## src/rtl/instr_fetch_unit.sv

```systemverilog
// Instruction fetch front end: owns the PC, issues credit-limited word fetches and
// buffers in-order responses for the decoder; a redirect flushes and drops stale data.
module instr_fetch_unit #(
  parameter int                ADDR_W   = 16,
  parameter int                INSTR_W  = 16,
  parameter logic [ADDR_W-1:0] RESET_PC = '0,
  parameter int                DEPTH    = 2
) (
  input  logic               clk,
  input  logic               reset,
  output logic               imem_req_valid,
  input  logic               imem_req_ready,
  output logic [ADDR_W-1:0]  imem_req_addr,
  input  logic               imem_rsp_valid,
  input  logic [INSTR_W-1:0] imem_rsp_data,
  output logic               ir_valid,
  input  logic               ir_ready,
  output logic [INSTR_W-1:0] ir_data,
  output logic [ADDR_W-1:0]  ir_pc,
  input  logic               redirect_valid,
  input  logic [ADDR_W-1:0]  redirect_pc
);
  // state | meaning
  // IDLE  | first cycle after reset release, no requests
  // FETCH | normal operation, requests issued while credit remains
  // DRAIN | stale responses still in flight after a redirect, no requests

  localparam int               CNT_W    = $clog2(DEPTH + 1);
  localparam int               PTR_W    = (DEPTH > 1) ? $clog2(DEPTH) : 1;
  localparam logic [CNT_W:0]   DEPTH_C  = (CNT_W + 1)'(DEPTH);
  localparam logic [PTR_W-1:0] PTR_LAST = PTR_W'(DEPTH - 1);

  typedef enum logic [1:0] {IDLE, FETCH, DRAIN} state_t;

  state_t             state;
  logic [ADDR_W-1:0]  pc;
  logic [CNT_W-1:0]   outstanding;
  logic [CNT_W-1:0]   drop_cnt;
  logic [CNT_W-1:0]   fifo_count;
  logic [CNT_W-1:0]   outstanding_nxt;
  logic [CNT_W:0]     credit_used;
  logic [INSTR_W-1:0] data_q   [DEPTH];
  logic [ADDR_W-1:0]  pc_q     [DEPTH];
  logic [ADDR_W-1:0]  req_pc_q [DEPTH];
  logic [PTR_W-1:0]   head, tail, rq_head, rq_tail;
  logic               req_fire, rsp_ok, push, pop;

  function automatic logic [PTR_W-1:0] ptr_inc(input logic [PTR_W-1:0] p);
    return (p == PTR_LAST) ? '0 : p + PTR_W'(1);
  endfunction

  // Credit covers both in-flight requests and buffered entries, so the FIFO cannot overflow.
  assign credit_used     = {1'b0, outstanding} + {1'b0, fifo_count};
  assign imem_req_valid  = (state == FETCH) && (credit_used < DEPTH_C) && !redirect_valid;
  assign imem_req_addr   = pc;
  assign req_fire        = imem_req_valid && imem_req_ready;
  assign rsp_ok          = imem_rsp_valid && (outstanding != '0);
  assign push            = rsp_ok && (drop_cnt == '0) && !redirect_valid;
  assign pop             = ir_valid && ir_ready;
  assign outstanding_nxt = outstanding + CNT_W'(req_fire) - CNT_W'(rsp_ok);

  assign ir_valid = (fifo_count != '0);
  assign ir_data  = data_q[head];
  assign ir_pc    = pc_q[head];

  always_ff @(posedge clk or posedge reset) begin
    if (reset) begin
      state       <= IDLE;
      pc          <= RESET_PC;
      outstanding <= '0;
      drop_cnt    <= '0;
      fifo_count  <= '0;
      head        <= '0;
      tail        <= '0;
      rq_head     <= '0;
      rq_tail     <= '0;
      for (int i = 0; i < DEPTH; i++) begin
        data_q[i]   <= '0;
        pc_q[i]     <= '0;
        req_pc_q[i] <= '0;
      end
    end else begin
      outstanding <= outstanding_nxt;

      if (req_fire) begin
        req_pc_q[rq_tail] <= pc;
        rq_tail           <= ptr_inc(rq_tail);
      end
      if (rsp_ok) rq_head <= ptr_inc(rq_head);

      if (push) begin
        data_q[tail] <= imem_rsp_data;
        pc_q[tail]   <= req_pc_q[rq_head];
      end

      if (redirect_valid) begin
        // Everything still in flight after this cycle's response is stale.
        pc         <= redirect_pc;
        drop_cnt   <= outstanding_nxt;
        fifo_count <= '0;
        head       <= '0;
        tail       <= '0;
      end else begin
        if (req_fire) pc <= pc + ADDR_W'(1);
        if (rsp_ok && (drop_cnt != '0)) drop_cnt <= drop_cnt - CNT_W'(1);
        if (push) tail <= ptr_inc(tail);
        if (pop) head <= ptr_inc(head);
        fifo_count <= fifo_count + CNT_W'(push) - CNT_W'(pop);
      end

      case (state)
        IDLE:    state <= FETCH;
        FETCH:   if (redirect_valid && (outstanding_nxt != '0)) state <= DRAIN;
        DRAIN:   if (!redirect_valid && (drop_cnt == '0)) state <= FETCH;
        default: state <= IDLE;
      endcase
    end
  end
endmodule
```

## config.mk

```make
export PLATFORM = ihp-sg13g2
export DESIGN_NAME = instr_fetch_unit
export DESIGN_NICKNAME = d
export VERILOG_FILES = /design/src/rtl/instr_fetch_unit.sv
export SDC_FILE = /design/constraint.sdc
export NUM_CORES = 1
export LEC_CHECK = 0
export BUFFER_PORTS_ARGS = -buffer_cell sg13g2_buf_2
export CAP_MARGIN = 20
export CORE_MARGIN = 22
export CORE_UTILIZATION = 45
export DETAILED_ROUTE_END_ITERATION = 8
export PLACE_DENSITY = 0.75
export RECOVER_POWER = 100
export SLEW_MARGIN = 40
export SYNTH_ARGS = -nofsm -noshare
export SYNTH_HDL_FRONTEND = slang
export SYNTH_SLANG_ARGS = --single-unit
export TNS_END_PERCENT = 30
```

## constraint.sdc

```tcl
create_clock -name clk -period 2.9 [get_ports clk]
set_clock_uncertainty 0.1 [all_clocks]
set_input_delay 0.435 -clock clk [delete_from_list [all_inputs] [get_ports clk]]
set_output_delay 0.435 -clock clk [all_outputs]
set_load 0.1 [all_outputs]
```

==> results of run 1 <==
## kinds of logic after synthesis
logic type                count (synthesis)  synth area share
and+or+nand+nor                          94            0.0797
buffers and inverters                    47            0.0591
muxes                                   141             0.239
xor gates and xnor gates                  9            0.0122
AOI/OAI and AO/OA                        47            0.0436
DFF                                     124             0.567
## flip-flops by register name, summed over array words and instances (netlist names)
name and count:
rq_head 1, outstanding 2, rq_tail 1, data_q 32
state 2, fifo_count 2, imem_req_addr 16, drop_cnt 2
pc_q 32, tail 1, req_pc_q 32, head 1
## layout make-up
| class | instances | area (um^2) | share of cell area |
|---|---|---|---|
| multi-input cells | 291 | 3990 | 0.313 |
| repair buffers | 141 | 1090 | 0.0854 |
| clock inverters | 4 | 21.8 | 0.00171 |
| clock buffers | 49 | 1500 | 0.118 |
| flip-flops and latches | 124 | 6070 | 0.476 |
| inverters | 13 | 70.8 | 0.00555 |
## critical path, delay by kind of cell (launching register included)
| kind | cells | cell delay [ns] |
|---|---|---|
| buffers and inverters | 3 | 0.76 |
| multiplexers | 1 | 0.21 |
| flip-flops | 1 | 0.20 |
## layer usage
| layer | vias up | part of all wire | track usage |
|---|---|---|---|
| Metal1 | 2057 | - | - |
| Metal2 | 1842 | 0.51 | 0.160 |
| Metal3 | 66 | 0.47 | 0.106 |
| Metal4 | 0 | 0.016 | 0 |
| Metal5 | - | 0 | 0 |
## cell usage in the layout, fill, tap and decap left out, drive strengths merged
master and instances:
a221oi 2, or2 2, xor2 1, and2 4
nor3 6, nand4 6, and3 3, and4 2
nand3 7, a22oi 15, a21o 1, inv 17
nand2 26, mux2 141, buf 190, or3 1
nor2b 8, nor2 19, o21ai 23, a21oi 6
nand2b 4, nand3b 6, xnor2 8, dfrbpq 124
## stage by stage
stage | cells | total power (uW)
after floorplan | 462 | 5520
after global placement | 569 | 5880
after detailed placement | 569 | 5940
after CTS | 622 | 8250
after global routing | 622 | 8420
final | 622 | 8110
## power breakdown
part / switching [uW] / internal (uW)
sequential: 286 / 3270
combinational: 1510 / 772
clock: 642 / 1630
total: 2440 / 5670
## path summary, 6_finish.rpt
check	start	to	slack (ns)	depth (start not counted)
max	head	ir_data[15]	0.82	4
max reg2reg	drop_cnt[0]	pc_q[16]	0.86	7
max in group asynchronous	reset	imem_req_addr[4]	1.59	5
min	redirect_pc[0]	imem_req_addr[0]	0.15	3
min in group asynchronous	reset	req_pc_q[24]	0.37	2
min reg2reg	req_pc_q[3]	req_pc_q[3]	0.18	2
==> out/results.ini, run 1 <==
[route]
drt_wl_total_um = 18700
dr.pass1.iters = 4
metal4_length_um = 308
vias_per_cell = 6.37
vias = 3965
wl_metal2_um = 9580
drc = 0
wl_per_cell_um = 30.0
drtAntennaViolNets = 0
metal3_length_um = 8790
first_iter_violations = 226

[yosys]
syn_avg_cell_area_um2 = 23.2
yosys.area.top_type_share = 0.567
synth_commonest_cells = mux2_1, dfrbpq_1, nand2_1, o21ai_1, nor2_1
syn-cell-area_mm2 = 0.0107
synth.most_common_cell = mux2_1
synth.distinct_cells = 33
ys_ff_latch = 124
synthesis.nets = 500
synthCells = 462
yosys_most_used_dff = dfrbpq_1
seq_area_frac_synth = 0.567
yosys_warnings = 1
synth_area_leader_cell = dfrbpq_1
synth_area_leaders = dfrbpq_1, mux2_1, o21ai_1

[worst_setup_path]
slowest_stage = buf_1
crit_type = reg -> out
startpoint_type = register
crit_fanout = 8
cp_cell_sequence = buf_1 -> buf_1 -> mux2_1 -> buf_1
crit_top_cell = buf_1
worst_ep_required_time_ns = 2.37
slowest_delay_ns = 0.30
end_kind = primary output
arrival_ns = 1.54

[cells_and_area]
layout.nets = 658
drive_gt1_frac = 0.140
nFillCells = 1212
syn2layout_area_growth_pct = 18.9
finalCoreUtilization = 0.547
stdcell_area_mm2 = 0.0127
antenna_cells = 0

[grt]
grt-ovfl-total = 0
track_usage = 0.0650
grt_max_degree = 17
antenna_found_initial = 0
grt_pass1_vias = 4275
grt_first_pass_wirelength_um = 29600

[timing]
min_period_ns = 2.08
drv_fanout = 1
timing.final.crit_share = 0.717
tightest_slew_ns = 0.448
finalHoldViolCount = 0
rsz0062_at_grt = false
hold_slack_ns = 0.145
setup_viol = 0
fmax_mhz = 481
timing.final.ws_setup_ns = 0.820
drv_slew = 0
slew_headroom = 0.821
finalSetupTns_ns = 0

[power]
leakagePower_uw = 0.757
p_per_area_mw_per_mm2 = 636
peakVddDrop_v = 0.00428

[clock_tree]
numCtsBuffers = 49
cts_root_buffer = buf_8
cts_tree = done
insertion_delay_ns = 0.36
cts_num_sinks = 124
hold_buffers = 0
clk_path_buf_depth = 3
cts.clk_slew.worst_paths_ns = 0.02
post-cts-setup-buffers = 0
h-tree-depth = 5
cts-resized-gates = 0

[run_status]
outcome = finished with violations
failed_checks = max-fanout violations

[floorplan]
die_y_um = 198
fp.coreArea_mm2 = 0.0233
io_pins = 88
die_w_um = 198
rows = 40
tapCellCount = 0
die_area_mm2 = 0.0393
start_util = 0.460

[place]
place_hpwl_um = 14000
gp_congestion = 0.535
pre_cts_ws_ns = 0.761
placed_cell_area_mm2 = 0.0113
io_buffers = 87

[min_path]
hp-class = in -> reg

[flow_run]
drv_cap = 0

No activity file was read; power rests on OpenSTA's default activity.
==> inputs of run 2 (changes only) <==
==> constraint.sdc (replaced) <==
create_clock -name clk -period 1.8 [get_ports clk]
set_clock_uncertainty 0.1 [all_clocks]
set_input_delay 0.27 -clock clk [delete_from_list [all_inputs] [get_ports clk]]
set_output_delay 0.27 -clock clk [all_outputs]
set_load 0.1 [all_outputs]
==> run 2 against run 1 <==
Net effect:
- the run still ends with max-fanout violations unresolved
- register-to-register slack got worse by 0.66 ns
- sequential power rose by 62%
- sequential share of layout area decreased by 1.8 points
- critical endpoint is now ir_data[10]
- largest cell class unchanged
==> out/results.ini, run 2 (same netlist as run 1, synthesis figures left out) <==
[timing]
drv_fanout = 1  ; unchanged
timing.final.crit_share = 0.922
drv_slew = 0  ; unchanged
setup_viol = 0  ; unchanged
rsz0062_at_grt = false
timing.final.ws_setup_ns = 0.140  ; -0.681 ns
hold_slack_ns = 0.0181  ; -0.127 ns
min_period_ns = 1.66
slew_headroom = 0.826  ; +0.00466
tightest_slew_ns = 0.437  ; -0.0117 ns
fmax_mhz = 602
finalSetupTns_ns = 0  ; unchanged
finalHoldViolCount = 0  ; unchanged

[route]
dr.pass1.iters = 4  ; unchanged
topRoutingLayerUsed = Metal4
metal3_length_um = 8860  ; +0.80%
wl_metal2_um = 9520  ; -0.57%
vias = 4041  ; +1.9%
metal4_length_um = 331  ; +7.5%
drtAntennaViolNets = 0  ; unchanged
vias_per_cell = 6.27  ; -1.7%
wl_per_cell_um = 29.0  ; -3.4%
drc = 0  ; unchanged
first_iter_violations = 206  ; -8.8%
drt_wl_total_um = 18700  ; +0.20%

[clock_tree]
cts_tree = done
cts.clk_slew.worst_paths_ns = 0.02  ; about the same
h-tree-depth = 5  ; unchanged
numCtsBuffers = 49  ; unchanged
cts_root_buffer = buf_8
clk_path_buf_depth = 3  ; unchanged
post-cts-setup-buffers = 0  ; unchanged
cts_num_sinks = 124  ; unchanged
insertion_delay_ns = 0.36  ; about the same

[cells_and_area]
antenna_cells = 0  ; unchanged
layout_commonest_cell = mux2_1
layout.nets = 681  ; +3.5%
mostFrequentLayoutCells = mux2_1, dfrbpq_1, buf_2, buf_1, buf_8
stdcell_count = 645  ; +3.7%
largestRegisters = data_q (32), pc_q (32), req_pc_q (32)
nFillCells = 1162  ; -4.1%
drive_gt1_frac = 0.205  ; +0.0648
syn2layout_area_growth_pct = 23.5

[floorplan]
io_pins = 88  ; unchanged
rows = 40  ; unchanged
die_y_um = 198  ; unchanged
start_util = 0.460  ; unchanged
fp.coreArea_mm2 = 0.0233  ; unchanged
die_w_um = 198  ; unchanged
tapCellCount = 0  ; unchanged
die_area_mm2 = 0.0393  ; unchanged

[grt]
grt_first_pass_wirelength_um = 29600  ; +0.31%
grt_max_degree = 17  ; unchanged
grt_pass1_vias = 4430  ; +3.6%
track_usage = 0.0652  ; +0.000199
antenna_found_initial = 0  ; unchanged
grt-ovfl-total = 0  ; unchanged

[worst_setup_path]
startpoint_type = register
crit_type = reg -> out
arrival_ns = 1.29  ; -0.25 ns
worst_ep_required_time_ns = 1.43  ; -0.94 ns
end_kind = primary output
crit_fanout = 8  ; unchanged
r2r_slack_ns = 0.20  ; -0.66 ns

[place]
pre_cts_ws_ns = 0.122  ; -0.640 ns
place_inst = 576  ; +1.2%
gp_congestion = 0.538  ; +0.67%
io_buffers = 87  ; unchanged
place_hpwl_um = 13900  ; -0.58%

[power]
leakagePower_uw = 0.742  ; -1.9%
p_per_area_mw_per_mm2 = 997  ; +57%
peakVddDrop_v = 0.00970  ; +130%

[min_path]
hp-class = in -> reg

[flow_run]
drv_cap = 0  ; unchanged

[run_status]
outcome = finished with violations
failed_checks = max-fanout violations

-- run 2: through the flow --
stage | total power [uW] | util | instance area [um^2]
detailed placement | 9610 | 0.494 | 11500
floorplan | 8870 | - | 10700
CTS | 13300 | 0.569 | 13300
global route | 13700 | 0.568 | 13200
global placement | 9520 | 0.494 | 11500
finish | 13200 | 0.568 | 13200
-- run 2: repair_timing --
action / in CTS / in global routing
resized for setup: 0 / 0
hold endpoints to repair: 20 / 5
hold buffers: 13 / 3
-- run 2: power by group --
group | total (uW) | internal (uW) | switching (uW)
logic | 3810 | 1390 | 2420
clock network | 3660 | 2630 | 1020
registers | 5740 | 5260 | 471
-- run 2: final cells by class --
class                   instances  area [um^2]  share of cell area
repair buffers                164         1570               0.118
clock inverters                 4         21.8             0.00164
multi-input cells             291         4000               0.302
flip-flops and latches        124         6070               0.459
clock buffers                  49         1500               0.114
inverters                      13         70.8             0.00535
-- run 2: path summary, 6_finish.rpt --
path | cells past startpoint | to | from
setup / recovery | 4 | ir_data[10] | head
hold / removal | 2 | data_q[9] | imem_rsp_data[9]
setup reg to reg | 5 | pc_q[16] | outstanding[1]
hold reg to reg | 2 | req_pc_q[13] | req_pc_q[13]
max in group asynchronous | 4 | pc_q[18] | reset
min in group asynchronous | 2 | data_q[2] | reset
-- run 2: per-layer routing --
| metal | up-vias | track usage |
|---|---|---|
| Metal1 | 2107 | - |
| Metal2 | 1855 | 0.157 |
| Metal3 | 79 | 0.109 |
| Metal4 | 0 | 0 |
| Metal5 | - | 0 |
-- run 2: worst max-delay path, stage by stage, from the launching register on --
cell and delay (ns):
dfrbpq_1 0.25, buf_8 0.13, buf_1 0.15, mux2_1 0.20, buf_2 0.20
==> inputs of run 3 (changes only) <==
--- a/config.mk
+++ b/config.mk
@@ -10,7 +10,7 @@
 export CORE_MARGIN = 22
 export CORE_UTILIZATION = 45
 export DETAILED_ROUTE_END_ITERATION = 8
-export PLACE_DENSITY = 0.75
+export PLACE_DENSITY = 0.73
 export RECOVER_POWER = 100
 export SLEW_MARGIN = 40
 export SYNTH_ARGS = -nofsm -noshare
==> constraint.sdc (replaced) <==
create_clock -name clk -period 2 [get_ports clk]
set_clock_uncertainty 0.1 [all_clocks]
set_input_delay 0.3 -clock clk [delete_from_list [all_inputs] [get_ports clk]]
set_output_delay 0.3 -clock clk [all_outputs]
set_load 0.1 [all_outputs]
==> run 3 against run 2 <==
Net effect:
- the run still ends with max-fanout violations unresolved
- critical path depth did not move
- count of clock-buffer cells in the layout is the same
- utilization is 1.5 points lower
- register-to-register slack better by 0.05 ns
- worst setup slack gained 0.029 ns
- non-clock buffer count shrank 16
- via count is 3.2% lower
- total power is 11% lower
- wire length down 3.0%
==> out/results.ini, run 3 (same netlist as run 1, synthesis figures left out) <==
[cells_and_area]
mostFrequentLayoutCells = mux2_1, dfrbpq_1, buf_1, buf_2, buf_8
drive_gt1_frac = 0.181  ; -0.0234
syn2layout_area_growth_pct = 20.3
antenna_cells = 0  ; unchanged
largestRegisters = data_q (32), pc_q (32), req_pc_q (32)
layout.nets = 665  ; -2.3%
layout_commonest_cell = mux2_1

[worst_setup_path]
rr_worst_depth = 6  ; +1
arrival_ns = 1.43  ; +0.14 ns
worst_ep_required_time_ns = 1.60  ; +0.17 ns
cp_cell_sequence = buf_8 -> buf_1 -> mux2_1 -> buf_2
critical_path.startpoint = head
reg2reg_to = data_q[5]
r2r_slack_ns = 0.25  ; +0.05 ns
crit_fanout = 8  ; unchanged
crit_type = reg -> out
startpoint_type = register
worstReg2RegStart = outstanding[0]
worstSetupEndpoint = ir_data[15]
path_buf_inv = 3  ; unchanged
end_kind = primary output
cp.depth = 4  ; unchanged
crit_family = buffers and inverters
slowest_stage = dfrbpq_1
slowest_delay_ns = 0.34  ; +0.09 ns

[floorplan]
start_util = 0.460  ; unchanged
rows = 40  ; unchanged
die_area_mm2 = 0.0393  ; unchanged
die_w_um = 198  ; unchanged
die_y_um = 198  ; unchanged
fp.coreArea_mm2 = 0.0233  ; unchanged
io_pins = 88  ; unchanged
tapCellCount = 0  ; unchanged

[clock_tree]
clk_path_buf_depth = 3  ; unchanged
numCtsBuffers = 49  ; unchanged
cts.clk_slew.worst_paths_ns = 0.02  ; about the same
cts_num_sinks = 124  ; unchanged
h-tree-depth = 5  ; unchanged
cts_root_buffer = buf_8
insertion_delay_ns = 0.36  ; about the same
cts_tree = done

[place]
gp_congestion = 0.547  ; +1.7%
place_hpwl_um = 13800  ; -1.3%
io_buffers = 87  ; unchanged

[route]
drc = 0  ; unchanged
dr.pass1.iters = 4  ; unchanged
drtAntennaViolNets = 0  ; unchanged
vias = 3912  ; -3.2%
vias_per_cell = 6.22  ; -0.73%
drt_wl_total_um = 18100  ; -3.0%
wl_per_cell_um = 28.8  ; -0.57%
first_iter_violations = 180  ; -13%

[timing]
finalSetupTns_ns = 0  ; unchanged
min_period_ns = 1.83
finalHoldViolCount = 0  ; unchanged
setup_viol = 0  ; unchanged
drv_fanout = 1  ; unchanged
hold_slack_ns = 0.0347  ; +0.0165 ns
fmax_mhz = 546
drv_slew = 0  ; unchanged
timing.final.crit_share = 0.915
tightest_slew_ns = 0.443  ; +0.00691 ns
slew_headroom = 0.823  ; -0.00275
rsz0062_at_grt = false

[flow_run]
drv_cap = 0  ; unchanged

[grt]
grt_first_pass_wirelength_um = 28200  ; -4.9%
grt-ovfl-total = 0  ; unchanged
antenna_found_initial = 0  ; unchanged
grt_pass1_vias = 4311  ; -2.7%
grt_max_degree = 17  ; unchanged
track_usage = 0.0627  ; -0.00251

[run_status]
outcome = finished with violations
failed_checks = max-fanout violations

[power]
leakagePower_uw = 0.749  ; +0.89%
p_per_area_mw_per_mm2 = 913  ; -8.5%
peakVddDrop_v = 0.00518  ; -47%

[min_path]
hp-class = in -> reg

## run 3: metrics by stage
stage	setup WS [ns]	cells	power, uW	area (um^2)	utilization
detailed placement	0.261	574	8620	11400	0.490
global route	0.0612	629	12200	12900	0.554
CTS	0.168	629	11900	13000	0.557
global placement	0.300	574	8540	11400	0.490
floorplan	0.305	462	7980	10700	-
finish	0.169	629	11800	12900	0.554
## run 3: per-layer routing
layer	routed length, um	track usage	up-vias
Metal1	-	-	2066
Metal2	9080	0.148	1777
Metal3	8750	0.107	69
Metal4	315	0	0
Metal5	0	0	-
## run 3: worst min-delay path by stage
stage,startpoint,cells past startpoint,endpoint,slack (ns)
2_1_floorplan,req_pc_q[13],2,req_pc_q[13],0.16
3_3_place_gp,req_pc_q[7],2,req_pc_q[7],0.17
3_5_place_dp,req_pc_q[4],2,req_pc_q[4],0.18
4_1_cts,redirect_valid,2,fifo_count[0],0.008
5_1_grt,imem_rsp_data[8],2,data_q[8],0.008
6_report,imem_rsp_data[10],2,data_q[10],0.03
## run 3: report_power, final
part | internal [uW] | switching [uW]
clock | 2370 | 898
combinational | 1190 | 2160
sequential | 4740 | 410
## run 3: what timing repair did
item / in CTS / in global routing
gates resized for setup: 0 / 0
hold buffers: 2 / 0
setup buffers: 0 / 0
hold endpoints to repair: 2 / 0
## run 3: final cells by class
type / instances / area (um^2)
Clock buffer: 49 / 1500
Clock inverter: 4 / 21.8
Fill cell: 1221 / 10400
Inverter: 13 / 70.8
Multi-Input combinational cell: 291 / 3990
Sequential cell: 124 / 6070
Timing Repair Buffer: 148 / 1230
